`src/rtl/ema_trend_detector_pkg.sv`:
```
// rtl/ema_trend_detector_pkg.sv - shared Q8.8 constants and trend/state types for the series preprocessing chain
package ema_trend_detector_pkg;

    localparam int Q88_W    = 16;
    localparam int Q88_FRAC = 8;

    typedef enum logic [1:0] {
        TREND_FLAT = 2'b00,
        TREND_UP   = 2'b01,
        TREND_DOWN = 2'b10
    } trend_e;

    // Trend states share the trend_e encoding so the output is a plain copy; INIT takes the spare code.
    typedef enum logic [1:0] {
        ST_FLAT = 2'b00,
        ST_UP   = 2'b01,
        ST_DOWN = 2'b10,
        ST_INIT = 2'b11
    } state_e;

    function automatic trend_e state_to_trend(input state_e s);
        return (s == ST_INIT) ? TREND_FLAT : trend_e'(s);
    endfunction

endpackage

```
`src/rtl/ema_trend_detector_sat_diff_q88.sv`:
```
// rtl/ema_trend_detector_sat_diff_q88.sv - combinational Q8.8 subtract with full-precision and clamped results
module sat_diff_q88
    import ema_trend_detector_pkg::*;
(
    input  logic [Q88_W-1:0] a,
    input  logic [Q88_W-1:0] b,
    output logic [Q88_W:0]   diff,
    output logic [Q88_W-1:0] sat
);

    always_comb begin
        diff = {a[Q88_W-1], a} - {b[Q88_W-1], b};
        sat  = diff[Q88_W-1:0];
        // Top two bits disagree only when the true difference leaves the 16-bit range.
        if (diff[Q88_W] != diff[Q88_W-1]) begin
            sat = diff[Q88_W] ? {1'b1, {(Q88_W-1){1'b0}}} : {1'b0, {(Q88_W-1){1'b1}}};
        end
    end

endmodule

```
`src/rtl/ema_trend_detector.sv`:
```
// rtl/ema_trend_detector.sv - EMA slope, hysteresis trend FSM with dwell debounce; TREND_STATS_EN adds transition counters
module ema_trend_detector
    import ema_trend_detector_pkg::*;
#(
    parameter logic [15:0] THRESH = 16'd8,
    parameter logic [3:0]  DWELL  = 4'd3
) (
    input  logic        clk,
    input  logic        reset,
    input  logic        valid,
    input  logic [15:0] ema_in,
    output logic [15:0] slope_out,
    output logic [1:0]  trend,
    output logic        trend_change,
    output logic        output_valid
`ifdef TREND_STATS_EN
    ,
    output logic [15:0] up_count,
    output logic [15:0] down_count
`endif
);

    localparam logic [3:0]         DWELL_EFF = (DWELL == 4'd0) ? 4'd1 : DWELL;
    localparam logic signed [16:0] POS_TH    = $signed({1'b0, THRESH});
    localparam logic signed [16:0] NEG_TH    = -POS_TH;

    state_e      state_q, state_d;
    trend_e      pending_q, pending_d;
    trend_e      cur_trend, cand;
    logic [15:0] prev_q, prev_d;
    logic [3:0]  cnt_q, cnt_d;
    logic [15:0] slope_d;
    logic        change_d, ovalid_d;
    logic [16:0] diff;
    logic [15:0] diff_sat;

    sat_diff_q88 u_sat_diff (
        .a    (ema_in),
        .b    (prev_q),
        .diff (diff),
        .sat  (diff_sat)
    );

    assign cur_trend = state_to_trend(state_q);
    assign trend     = cur_trend;

    // Hysteresis uses the unclamped difference so a clamped slope still classifies correctly.
    always_comb begin
        cand = TREND_FLAT;
        if ($signed(diff) > POS_TH) begin
            cand = TREND_UP;
        end else if ($signed(diff) < NEG_TH) begin
            cand = TREND_DOWN;
        end
    end

    always_comb begin
        state_d   = state_q;
        pending_d = pending_q;
        prev_d    = prev_q;
        cnt_d     = cnt_q;
        slope_d   = slope_out;
        change_d  = 1'b0;
        ovalid_d  = 1'b0;
        if (valid) begin
            prev_d = ema_in;
            if (state_q == ST_INIT) begin
                state_d = ST_FLAT;
            end else begin
                ovalid_d = 1'b1;
                slope_d  = diff_sat;
                if (cand == cur_trend) begin
                    cnt_d     = 4'd0;
                    pending_d = cur_trend;
                end else if (cand == pending_q) begin
                    cnt_d = (cnt_q == 4'hF) ? cnt_q : cnt_q + 4'd1;
                end else begin
                    pending_d = cand;
                    cnt_d     = 4'd1;
                end
                if ((cand != cur_trend) && (cnt_d >= DWELL_EFF)) begin
                    state_d  = state_e'(pending_d);
                    change_d = 1'b1;
                    cnt_d    = 4'd0;
                end
            end
        end
    end

    always_ff @(posedge clk) begin
        if (reset) begin
            state_q      <= ST_INIT;
            pending_q    <= TREND_FLAT;
            prev_q       <= '0;
            cnt_q        <= '0;
            slope_out    <= '0;
            trend_change <= 1'b0;
            output_valid <= 1'b0;
        end else begin
            state_q      <= state_d;
            pending_q    <= pending_d;
            prev_q       <= prev_d;
            cnt_q        <= cnt_d;
            slope_out    <= slope_d;
            trend_change <= change_d;
            output_valid <= ovalid_d;
        end
    end

`ifdef TREND_STATS_EN
    always_ff @(posedge clk) begin
        if (reset) begin
            up_count   <= '0;
            down_count <= '0;
        end else if (change_d) begin
            if ((pending_d == TREND_UP) && (up_count != 16'hFFFF)) begin
                up_count <= up_count + 16'd1;
            end
            if ((pending_d == TREND_DOWN) && (down_count != 16'hFFFF)) begin
                down_count <= down_count + 16'd1;
            end
        end
    end
`endif

endmodule

```
`config.mk`:
```
export PLATFORM = ihp-sg13g2
export DESIGN_NAME = ema_trend_detector
export DESIGN_NICKNAME = d
export VERILOG_FILES = /design/src/rtl/ema_trend_detector_pkg.sv /design/src/rtl/ema_trend_detector_sat_diff_q88.sv /design/src/rtl/ema_trend_detector.sv
export SDC_FILE = /design/constraint.sdc
export NUM_CORES = 1
export LEC_CHECK = 0
export BUFFER_PORTS_ARGS = -buffer_cell sg13g2_buf_2
export CORE_MARGIN = 22
export CORE_UTILIZATION = 60
export CTS_BUF_LIST = sg13g2_buf_4 sg13g2_buf_8
export DETAILED_ROUTE_END_ITERATION = 7
export PLACE_DENSITY = 0.82
export SYNTH_ARGS = -nofsm -noshare
export SYNTH_HDL_FRONTEND = slang
export SYNTH_SLANG_ARGS = --single-unit
```
`constraint.sdc`:
```
create_clock -name clk -period 3.5 [get_ports clk]
set_input_delay 0.35 -clock clk [delete_from_list [all_inputs] [get_ports clk]]
set_output_delay 0.35 -clock clk [all_outputs]
set_load 0.005 [all_outputs]
```
Word-level counts from Yosys, hierarchy flattened
Index checks and enable logic that the tools add are counted.
{"block": "word_totals", "memories": 0, "ram_bits": 0, "out_inout_bits": 20, "inputBits": 19, "latchBits": 0, "register_bits": 42, "mem_bits_ro": 0, "word_cells": 43}
{"block": "op_classes", "n_addsub": 2, "shifts": 0, "muxes": 17, "multipliers": 0, "n_eq_ne": 6, "magnitude_cmp": 3, "bitwise": 2, "div": 0, "n_reduce_logical": 6}
{"operator": "two-way mux 16 bit", "count": 2}
{"operator": "two-way mux 4 bit", "count": 6}
{"operator": "greater-than comparator 17 x 5 -> 1 bit (second input constant)", "count": 1}
{"operator": "< comparator 17 x 4 -> 1 bit (second input constant)", "count": 1}
{"operator": "subtractor 16 x 16 -> 17 bit", "count": 1}
{"operator": "two-way mux 2 bit", "count": 7}
{"operator": "adder 4 x 1 -> 4 bit (second input constant)", "count": 1}
{"operator": "equality test 2 bit", "count": 2}
{"operator": "equality test 4 bit (second input constant)", "count": 1}
{"operator": ">= comparator 4 x 2 -> 1 bit (second input constant)", "count": 1}
{"operator": "AND reduction 2 bit", "count": 2}
{"operator": "OR reduction 3 bit", "count": 1}
{"operator": "equality test 2 bit (second input constant)", "count": 1}
{"operator": "two-way mux 1 bit", "count": 2}
{"operator": "!= test 2 bit", "count": 1}
{"operator": "NOT 1 bit", "count": 2}
{"operator": "nonzero test 2 bit", "count": 1}
{"operator": "OR reduction 2 bit", "count": 1}
{"operator": "logical AND 1 bit", "count": 1}
{"operator": "!= test 1 bit", "count": 1}

Depth between registers and ports, before layout
Gate-level depths: netlist of run 1.
{"block": "logic_depth", "depth_word": 13, "ltp_mapped": 16, "depth_no_buf": 12}

Modules after synthesis
From an unflattened synthesis of run 1, not the netlist that was laid out.
{"block": "hier_totals", "hier_cells": 400, "area_unflattened_um2": 5426.5}
{"mod": "ema_trend_detector", "cells_each": 216, "area_per_inst_um2": 3458.2, "seq_area_each_um2": 1959.6, "n_inst": 1}
{"mod": "sat_diff_q88", "cells_each": 184, "area_per_inst_um2": 1968.3, "seq_area_each_um2": 0.0, "n_inst": 1}

Worst setup path before layout of run 1
No wires, ideal clock.
{"block": "synth_path", "path_kind": "input -> register", "startpoint": "in ema_in[4]", "endpoint": "reg state_q[0]", "setup_slack_ns": 0.991, "stages": 14, "arrival_time_ns": 2.387, "required_time_ns": 3.378, "setup_ns": 0.122, "n_path_buf": 2, "cell_sequence": "nor2b_1 > buf_2 > or4_1 > or4_1 > and3_1 > buf_1 > or4_1 > a221oi_1 > nand4_1 > nor4_2 > mux2_2 > a221oi_1 > and3_1 > o21ai_1"}
{"block": "synth_via", "elab_chain_len": 13, "elab_cells_between_ends": 20, "classes_between": "add/sub (1); order compare (3); eq/ne (3); mux (10); reduce/logical (3)"}
{"element": "start, declared", "line_no": "ema_trend_detector.sv:11", "text": "input logic [15:0] ema_in,"}
{"element": "subtractor 16 x 16 -> 17 bit (*)", "line_no": "ema_trend_detector_sat_diff_q88.sv:12", "text": "diff = {a[Q88_W-1], a} - {b[Q88_W-1], b};"}
{"element": "< comparator 17 x 4 -> 1 bit", "line_no": "ema_trend_detector.sv:52", "text": "end else if ($signed(diff) < NEG_TH) begin"}
{"element": "two-way mux 2 bit", "line_no": "ema_trend_detector.sv:52"}
{"element": "two-way mux 2 bit (*)", "line_no": "ema_trend_detector.sv:50", "text": "if ($signed(diff) > POS_TH) begin"}
{"element": "equality test 2 bit", "line_no": "ema_trend_detector.sv:75", "text": "end else if (cand == pending_q) begin"}
{"element": "two-way mux 4 bit", "line_no": "ema_trend_detector.sv:75"}
{"element": "two-way mux 4 bit", "line_no": "ema_trend_detector.sv:72", "text": "if (cand == cur_trend) begin"}
{"element": "two-way mux 4 bit", "line_no": "ema_trend_detector.sv:67", "text": "if (state_q == ST_INIT) begin"}
{"element": "two-way mux 4 bit", "line_no": "ema_trend_detector.sv:65", "text": "if (valid) begin"}
{"element": ">= comparator 4 x 2 -> 1 bit", "line_no": "ema_trend_detector.sv:81", "text": "if ((cand != cur_trend) && (cnt_d >= DWELL_EFF)) begin"}
{"element": "logical AND 1 bit", "line_no": "ema_trend_detector.sv:81"}
{"element": "nonzero test 2 bit (no line)"}
{"element": "AND reduction 2 bit (no line)"}
{"element": "end signal, assigned", "line_no": "ema_trend_detector.sv:100", "text": "state_q <= state_d;"}
{"element": "end, declared", "line_no": "ema_trend_detector.sv:27", "text": "state_e state_q, state_d;"}
Every way passes the cells marked *; elsewhere a longest branch is shown, timed or not. The select of a mux whose other input is x is not followed.
A chain may end at the register's enable or synchronous reset.

Worst setup path in the final report of run 1
{"block": "layout_path", "startpoint": "reg prev_q[1]", "endpoint": "reg cnt_q[1]"}
{"block": "layout_via", "elab_chain_len": 12, "elab_cells_between_ends": 15, "classes_between": "add/sub (1); order compare (3); eq/ne (3); mux (7); reduce/logical (1)"}
{"element": "start, declared", "line_no": "ema_trend_detector.sv:30", "text": "logic [15:0] prev_q, prev_d;"}
{"element": "start signal, assigned", "line_no": "ema_trend_detector.sv:102", "text": "prev_q <= prev_d;"}
{"element": "subtractor 16 x 16 -> 17 bit (*)", "line_no": "ema_trend_detector_sat_diff_q88.sv:12"}
{"element": "< comparator 17 x 4 -> 1 bit", "line_no": "ema_trend_detector.sv:52"}
{"element": "two-way mux 2 bit", "line_no": "ema_trend_detector.sv:52"}
{"element": "two-way mux 2 bit (*)", "line_no": "ema_trend_detector.sv:50"}
{"element": "equality test 2 bit", "line_no": "ema_trend_detector.sv:75"}
{"element": "two-way mux 4 bit", "line_no": "ema_trend_detector.sv:75"}
{"element": "two-way mux 4 bit", "line_no": "ema_trend_detector.sv:72"}
{"element": "two-way mux 4 bit", "line_no": "ema_trend_detector.sv:67"}
{"element": "two-way mux 4 bit", "line_no": "ema_trend_detector.sv:65"}
{"element": ">= comparator 4 x 2 -> 1 bit", "line_no": "ema_trend_detector.sv:81"}
{"element": "logical AND 1 bit", "line_no": "ema_trend_detector.sv:81"}
{"element": "two-way mux 4 bit (*)", "line_no": "ema_trend_detector.sv:81"}
{"element": "end signal, assigned", "line_no": "ema_trend_detector.sv:103", "text": "cnt_q <= cnt_d;"}
{"element": "end, declared", "line_no": "ema_trend_detector.sv:31", "text": "logic [3:0] cnt_q, cnt_d;"}
Marked as above.

==> results of run 1 <==
routing by layer:
| metal | GRT usage | vias up | wire (um) |
|---|---|---|---|
| Metal5 | 0 | - | 6 |
| Metal1 | - | 1798 | - |
| Metal3 | 0.113 | 135 | 4980 |
| Metal2 | 0.211 | 1528 | 6450 |
| Metal4 | 0.00305 | 2 | 627 |
logic make-up after synthesis:
kind of cell | after synthesis | synth area share
flip-flops | 40 | 0.320
other | 1 | 0.00118
multiplexers | 7 | 0.0210
AND/OR/NAND/NOR | 249 | 0.361
XOR/XNOR | 15 | 0.0355
buffers and inverters | 48 | 0.0598
AO/OA/AOI/OAI | 118 | 0.201
per-stage QoR:
stage,setup slack [ns],util
2_1_floorplan,0.991,-
6_report,0.424,0.679
3_3_place_gp,0.419,0.666
3_5_place_dp,0.320,0.666
5_1_grt,0.135,0.679
4_1_cts,0.501,0.679
cells in the final DEF (no fill, tap or decap), types with 2 or more instances in the layout:
cell type  synthesis  routed
a21o_1            11      11
a21oi_1           57      57
a21oi_2            2       2
a221oi_1          20      20
a22oi_1            2       2
and2_1             7       7
and3_1             7       7
and4_1             3       3
buf_1             22      16
buf_2              5      38
buf_4              5       9
dfrbpq_1          40      40
inv_1             15      15
mux2_1             6       6
nand2_1           71      71
nand2b_1          27      27
nand3_1           12      12
nand3b_1           2       2
nand4_1           10      10
nor2_1            41      41
nor2b_1           18      18
nor2b_2            4       4
nor3_1            18      18
nor4_1             5       5
o21ai_1           26      26
or2_1             11      11
or3_1              4       4
or4_1              6       6
tiehi              1      40
xnor2_1           12      12
xor2_1             3       3
sequential cells by signal, summed over array words and instances, names as in the netlist:
signal        count
prev_q           16
slope_out        16
cnt_q             2
pending_q         2
state_q           2
output_valid      1
trend_change      1
final timing paths:
path / start / end / slack [ns] / cells past startpoint
setup / recovery: prev_q[1] / cnt_q[1] / 0.42 / 12
hold / removal: reset / cnt_q[1] / 0.27 / 2
setup reg to reg: prev_q[1] / cnt_q[1] / 0.42 / 12
hold reg to reg: slope_out[15] / slope_out[15] / 0.30 / 2
cell type report:
class,instances,share of cell area
sequential,40,0.291
inverter,16,0.0132
clock buffer,9,0.0194
multi-input combinational,389,0.564
tie,40,0.0432
timing repair buffer,54,0.0685
report_power, final:
group / total [uW] / internal, uW / switching, uW
clock network: 202 / 94.4 / 107
logic: 237 / 94.9 / 142
registers: 667 / 652 / 15.1
total: 1110 / 841 / 264
==> results.toml, run 1 <==
[run_status]
status = "completed"

[worst_setup_path]
worstSetupPathType = "reg -> reg"
cp_max_fo = 8
cpLargestDelayFamily = "compound AO/OA/AOI/OAI gates"
crit_slowest_cell = "a221oi_1"
cp_num_buf_inv = 0
end_kind = "register"
crit_chain = "nand2b_1 > a221oi_1 > o21ai_1 > o21ai_1 > or3_1 > a221oi_1 > or4_1 > nor4_2 > mux2_2 > a221oi_1 > nand4_1 > a21oi_1"
arrival_ns = 3.18
critPathMaxStageDelay_ns = 0.42
crit_top_cell = "a221oi_1"
critPathLaunchType = "register"
cp.required_ns = 3.60

[min_path]
hold_class = "in -> reg"

[finish]
syn2layout_area_growth_pct = 9.74
regArea_sq_um = 1960
diodes = 0
final_area_sq_um = 6730
fin_cells = 548
fillerInstances = 541
drive_above_1_share = 0.106
multiInputGateArea_sq_um = 3800
fin_nets = 569

[floorplanning]
rows = 26
taps = 0
die_area_sq_um = 21000
die_w_um = 145
core_area_sq_um = 9910
start_util = 0.619
die_h_um = 145
ios = 39

[placement]
dp.cells = 539
portBuffers = 38
gp_congestion = 0.527
dp.final_hpwl_mm = 9.74
dpl_cell_area_sq_um = 6600

[synthesis]
synth_top_cell_by_area = "dfrbpq_1"
synth_area_leaders = "dfrbpq_1 32%, a21oi_1 8.4%, nand2_1 8.4%, nor2_1 4.9%, a221oi_1 4.7%"
yosysMostFrequentCell = "nand2_1"
yosysUniqueCellTypes = 36
yosysSeqAreaShare = 0.320
yosysWarnings = 1
syn_avg_cell_area_sq_um = 12.8
ys_ff_latch = 40
synth_commonest_cells = "71 x nand2_1, 57 x a21oi_1, 41 x nor2_1"
synthCells = 478
synthFlopType = "dfrbpq_1"
syn_area_sq_um = 6130
synth_top_area_frac = 0.320

[global_route]
gr-usage-all-layers = 0.0784
antenna_found_initial = 0
grt_pass1_vias = 3316
grt_pass1_wl_mm = 19.5
grt-ovfl-total = 0
grt_max_degree = 9

[clocking]
cts_num_sinks = 40
cts_made_buffers = 9
clk_latency_ns = 0.23
cts_tree = "done"
cts_max_level = 3
cts_hold_buf = 0
root_buffer = "buf_4"
postCtsSetupRepairBufs = 0
clock_path_buffers = 2
worst_setup_hold_path_clk_slew_ns = 0.04
cts_resized = 0

[drt]
wl_per_cell_um = 22.0
vias = 3463
route.detailed.drc = 0
drt-total-wl_mm = 12.1
avgViaCountPerCell = 6.32
route.antenna.remaining_nets = 0
drtPass1Iterations = 5
drtIter0Drc = 276

[timing]
slew_viol_final = 0
drv_fanout = 0
min_period_ns = 3.08
fmax_mhz = 325
tightest_slew_ns = 0.469
fin_crit_sh = 0.879
rsz0062_at_grt = "false"
finalSetupTns_ns = 0
finalSetupViolCount = 0
max_slew_margin = 0.813
clock_skew_ns = 0.00948
holdWs_ns = 0.274
hold_viol = 0

[job]
drv_cap = 0

[power_and_ir_drop]
power.density_nw_per_um2 = 164
power_uw = 1110
p_leak_uw = 0.223
ir_drop_v = 0.00200
Power figures use the tool's default switching activity.
==> run 2, diff against run 1 <==
Settings changed: PLACE_DENSITY 0.82 to 0.83, SYNTH_HIERARCHICAL from default to 1.
==> results.toml, run 2 <==
[clocking]
cts_max_level = 3
worst_setup_hold_path_clk_slew_ns = 0.04
cts_tree = "done"
cts_num_sinks = 40
root_buffer = "buf_4"
cts_hold_buf = 0
cts_made_buffers = 9
clk_latency_ns = 0.22
clock_path_buffers = 2
cts_resized = 0
postCtsSetupRepairBufs = 0

[power_and_ir_drop]
ir_drop_v = 0.00148
power.density_nw_per_um2 = 175
p_leak_uw = 0.174

[finish]
diodes = 0
reg.largest.list = "prev_q x16, slope_out x16"
syn2layout_area_growth_pct = 12.2
final_common_cell = "nand2_1"
final_area_sq_um = 6090
drive_above_1_share = 0.112
fin_nets = 511
layout_common_cells = "79 x nand2_1, 51 x a21oi_1, 40 x dfrbpq_1, 40 x tiehi, 38 x buf_2"

[worst_setup_path]
cpLargestDelayFamily = "simple AND/OR/NAND/NOR gates"
cp_max_fo = 8
crit_chain = "xnor2_1 > and4_1 > o21ai_1 > or4_1 > nand4_1 > nand3_1 > a221oi_1 > or2_1 > buf_1 > xnor2_1 > or4_1 > a21o_2 > o21ai_1 > and2_1 > nand4_1 > mux2_1"
end_kind = "register"
worstSetupPathType = "reg -> reg"
cp.required_ns = 3.60
cp_num_buf_inv = 1
ff2ff_setup_slack_ns = 0.61
critPathLaunchType = "register"
critPathMaxStageDelay_ns = 0.24
arrival_ns = 3.00
crit_slowest_cell = "dfrbpq_1"

[global_route]
grt_pass1_wl_mm = 15.7
antenna_found_initial = 0
grt_max_degree = 9
grt-ovfl-total = 0
gr-usage-all-layers = 0.0693
grt_pass1_vias = 2755

[synthesis]
syn_area_sq_um = 5430
synth_top_area_frac = 0.361
yosysSeqAreaShare = 0.361
yosysWarnings = 4
yosysMostFrequentCell = "nand2_1"
syn_avg_cell_area_sq_um = 13.6
synthFlopType = "dfrbpq_1"
synth_area_leaders = "dfrbpq_1 36%, nand2_1 11%, a21oi_1 8.5%, o21ai_1 5.5%, xnor2_1 4.3%"
ys_ff_latch = 40
yosysUniqueCellTypes = 34
synth_top_cell_by_area = "dfrbpq_1"
synthCells = 400
synth_commonest_cells = "79 x nand2_1, 51 x a21oi_1, 40 x dfrbpq_1"

[timing]
tightest_slew_ns = 0.273
rsz0062_at_grt = "false"
fmax_mhz = 345
clock_skew_ns = 0.00967
min_period_ns = 2.89
drv_fanout = 0
slew_viol_final = 0
fin_ws_ns = 0.605
finalSetupTns_ns = 0
max_slew_margin = 0.891
fin_crit_sh = 0.827
finalSetupViolCount = 0
hold_viol = 0

[floorplanning]
rows = 24
die_area_sq_um = 19400
die_h_um = 139
start_util = 0.633
taps = 0
ios = 39
core_area_sq_um = 8580
die_w_um = 139

[placement]
portBuffers = 38
dp.final_hpwl_mm = 7.99
dpl_cell_area_sq_um = 5960
preCtsSetupSlack_ns = 0.475
gp_congestion = 0.496

[drt]
vias = 2879
wl_per_cell_um = 19.8
drtPass1Iterations = 4
avgViaCountPerCell = 5.88
drt-total-wl_mm = 9.70
route.detailed.drc = 0
drtIter0Drc = 204
route.antenna.remaining_nets = 0

[min_path]
hold_class = "reg -> reg"

[run_status]
status = "completed"

[job]
drv_cap = 0
## run 2: changes by cell type after synthesis, moves of 9 or more
cell / delta
a221oi_1: -13
buf_1: -9
nand2b_1: -19
nor2_1: -25
nor3_1: -11
xor2_1: +12
## run 2: layer usage
metal / vias to the layer above / routed length [um] / global-route usage
Metal1: 1538 / - / -
Metal2: 1273 / 5350 / 0.189
Metal3: 66 / 3880 / 0.0996
Metal4: 2 / 462 / 0
Metal5: - / 10 / 0
## run 2: cell families (layout without fill, tap and decap cells)
logic type | Yosys count | count (layout) | share of synthesized area
AO/OA/AOI/OAI | 111 | 111 | 0.204
XOR/XNOR | 31 | 31 | 0.0829
buffers and inverters | 45 | 96 | 0.0756
flip-flops | 40 | 40 | 0.361
multiplexers | 2 | 2 | 0.00669
other | 1 | 40 | 0.00134
AND/OR/NAND/NOR | 170 | 170 | 0.268
## run 2: layout make-up
type	count	area, sq um
fillers	462	2490
multi-input cells	314	3050
inverters	23	125
repair buffers	64	533
flip-flops and latches	40	1960
tie cells	40	290
clock buffers	9	131
## run 2: metrics by stage
step | std cells | util | power (uW) | hold slack (ns)
2_1_floorplan | 439 | - | 825 | 0.285
3_3_place_gp | 481 | 0.695 | 871 | 0.287
5_1_grt | 490 | 0.710 | 1110 | 0.313
6_report | 490 | 0.710 | 1060 | 0.298
4_1_cts | 490 | 0.710 | 1070 | 0.302
3_5_place_dp | 481 | 0.695 | 877 | 0.290
## run 2: final timing paths
kind	from	to	cells past startpoint
max	prev_q[11]	state_q[1]	16
min	slope_out[11]	slope_out[11]	2
max reg2reg	prev_q[11]	state_q[1]	16
min reg2reg	slope_out[11]	slope_out[11]	2
## run 2: power breakdown
group          switching (uW)  total, uW  internal [uW]
registers                14.1        665            651
clock network            98.7        193           94.2
logic                     124        206           81.9
## run 2: worst reg2reg max path: stages, from the launching register on
cell      delay [ns]
dfrbpq_1        0.24
xnor2_1         0.23
and4_1          0.23
o21ai_1         0.05
or4_1           0.19
nand4_1         0.07
nand3_1         0.15
a221oi_1        0.19
or2_1           0.12
buf_1           0.17
xnor2_1         0.13
or4_1           0.21
a21o_2          0.16
o21ai_1         0.11
and2_1          0.12
nand4_1         0.22
mux2_1          0.18
==> run 3, diff against run 2 <==
Settings changed: ABC_AREA from default to 1, PLACE_DENSITY 0.83 to 0.84.
Clock period 3.5 ns to 2.82 ns, I/O delays scaled along.
==> results.toml, run 3 <==
[run_status]
status = "completed"

[global_route]
grt_pass1_wl_mm = 13.5
grt-ovfl-total = 0
gr-usage-all-layers = 0.0654
grt_max_degree = 9
antenna_found_initial = 0
grt_pass1_vias = 2479

[timing]
drv_fanout = 0
fmax_mhz = 372
hold_viol = 0
holdWs_ns = 0.229
fin_crit_sh = 0.952
max_slew_margin = 0.923
slew_viol_final = 0
min_period_ns = 2.68
clock_skew_ns = 0.00408
finalSetupViolCount = 0
tightest_slew_ns = 0.192

[synthesis]
synth_commonest_cells = "69 x inv_1, 52 x nand2_1, 47 x a21oi_1"
syn_area_sq_um = 4850
synthCells = 379
synth_top_area_frac = 0.404
synth_top_cell_by_area = "dfrbpq_1"
yosysSeqAreaShare = 0.404
ys_ff_latch = 40
synthFlopType = "dfrbpq_1"
yosysUniqueCellTypes = 24
yosysMostFrequentCell = "inv_1"
yosysWarnings = 4
synth_area_leaders = "dfrbpq_1 40%, a21oi_1 8.8%, nand2_1 7.8%, inv_1 7.7%, o21ai_1 7.3%"
syn_avg_cell_area_sq_um = 12.8

[placement]
portBuffers = 38
dp.final_hpwl_mm = 6.68
dpl_cell_area_sq_um = 5460
gp_congestion = 0.485

[power_and_ir_drop]
power.density_nw_per_um2 = 239
ir_drop_v = 0.00375
p_leak_uw = 0.156
combinationalPowerShare = 0.206
clockPowerShare = 0.176
power_switching_uw = 306
switching_share = 0.226
intPower_uw = 1050
seqPwrFrac = 0.618

[finish]
final_area_sq_um = 5670
layout_common_cells = "69 x inv_1, 49 x nand2_1, 47 x a21oi_1"
reg.largest.list = "prev_q x16, slope_out x16"
multiInputGateArea_sq_um = 2360
syn2layout_area_growth_pct = 16.9
fillerInstances = 415
final_common_cell = "inv_1"
fin_nets = 497
diodes = 0
regArea_sq_um = 1960
drive_above_1_share = 0.195

[worst_setup_path]
critPathLaunchType = "register"
critPathMaxStageDelay_ns = 0.19
arrival_ns = 2.80
crit_slowest_cell = "dfrbpq_2"
crit_top_cell = "nand2_2"
cp_max_fo = 5
cp.required_ns = 2.94
end_kind = "register"
r2r_cells = 33
ff2ff_setup_slack_ns = 0.14
reg2reg_to = "state_q[0]"
worstSetupPathType = "reg -> reg"
reg2reg_from = "prev_q[1]"

[floorplanning]
taps = 0
rows = 23
core_area_sq_um = 7800
start_util = 0.621
ios = 39
die_w_um = 134
die_h_um = 134
die_area_sq_um = 17900

[clocking]
clock_path_buffers = 2
cts_max_level = 3
clk_latency_ns = 0.23
worst_setup_hold_path_clk_slew_ns = 0.04
root_buffer = "buf_4"
cts_made_buffers = 9
cts_tree = "done"
cts_num_sinks = 40

[min_path]
timing.hold.worst_endpoint = "prev_q[12]"
hold_depth = 3
min_from = "ema_in[12]"
hold_class = "in -> reg"

[job]
drv_cap = 0

[drt]
vias = 2430
drtPass1Iterations = 4
route.antenna.remaining_nets = 0
drtIter0Drc = 157
avgViaCountPerCell = 5.11
wl_per_cell_um = 17.2
route.detailed.drc = 0
drt-total-wl_mm = 8.18
## run 3: cell types whose count changed after synthesis, moves of 6 or more
cell and change:
nand2_2 +29, nor3_1 -6, nand4_1 -7, nor2_1 +6
a22oi_1 -8, a221oi_1 -7, o21ai_1 +6, xor2_1 -10
inv_1 +46, nor2b_1 -10, nor2_2 +7, nand2_1 -27
or4_1 -6
## run 3: metrics by stage
step	utilization	cells	setup TNS (ns)	setup WS, ns	total power, uW
floorplan	-	418	0	0.405	1040
global placement	0.699	459	0	0.169	1110
detailed placement	0.699	459	-0.0328	-0.0177	1120
CTS	0.716	468	0	0.112	1350
global route	0.726	476	-0.174	-0.0665	1420
finish	0.726	476	0	0.135	1350
## run 3: final cells by class
class | instances | area share
flip-flops and latches | 40 | 0.346
repair buffers | 64 | 0.0954
clock buffers | 9 | 0.0230
tie cells | 40 | 0.0512
inverters | 71 | 0.0688
multi-input cells | 252 | 0.415
## run 3: logic make-up (layout without fill, tap and decap cells)
logic type / count (synthesis) / after routing / synth area share
buffers and inverters: 86 / 144 / 0.112
AOI/OAI and AO/OA: 89 / 89 / 0.168
and+or+nand+nor: 143 / 143 / 0.254
xor gates and xnor gates: 20 / 20 / 0.0599
DFF: 40 / 40 / 0.404
other: 1 / 40 / 0.00150
## run 3: worst max-delay path, delay by kind of cell (launching register included)
| family | cells | cell delay [ns] |
|---|---|---|
| AOI/OAI and AO/OA | 1 | 0.13 |
| xor gates and xnor gates | 1 | 0.13 |
| DFF | 1 | 0.19 |
| buffers and inverters | 2 | 0.13 |
| and+or+nand+nor | 29 | 1.97 |
## run 3: layer usage
layer   GRT usage  routed length, um  up-vias
Metal1          -                  -     1355
Metal2      0.174               4600     1026
Metal3     0.0974               3390       49
Metal4          0                199        0
Metal5          0                  0        -
## run 3: worst max path at each step
| stage | startpoint | end |
|---|---|---|
| after floorplan | ema_in[0] | state_q[1] |
| after global placement | ema_in[0] | state_q[0] |
| after detailed placement | ema_in[0] | state_q[1] |
| after CTS | prev_q[0] | state_q[1] |
| after global routing | prev_q[1] | state_q[0] |
| final | prev_q[1] | state_q[0] |
## run 3: what timing repair did
item | 4_1_cts | 5_1_grt
setup endpoints to repair | 0 | 4
setup buffers | 0 | 8
resized for setup | 0 | 5
hold buffers | 0 | 0
## run 3: power by group through the flow
stage	clock network, uW	registers, uW	logic (uW)
final	238	837	279
after global routing	265	840	316
after floorplan	0	842	201
after detailed placement	0	845	271
after global placement	0	843	263
after CTS	244	836	272
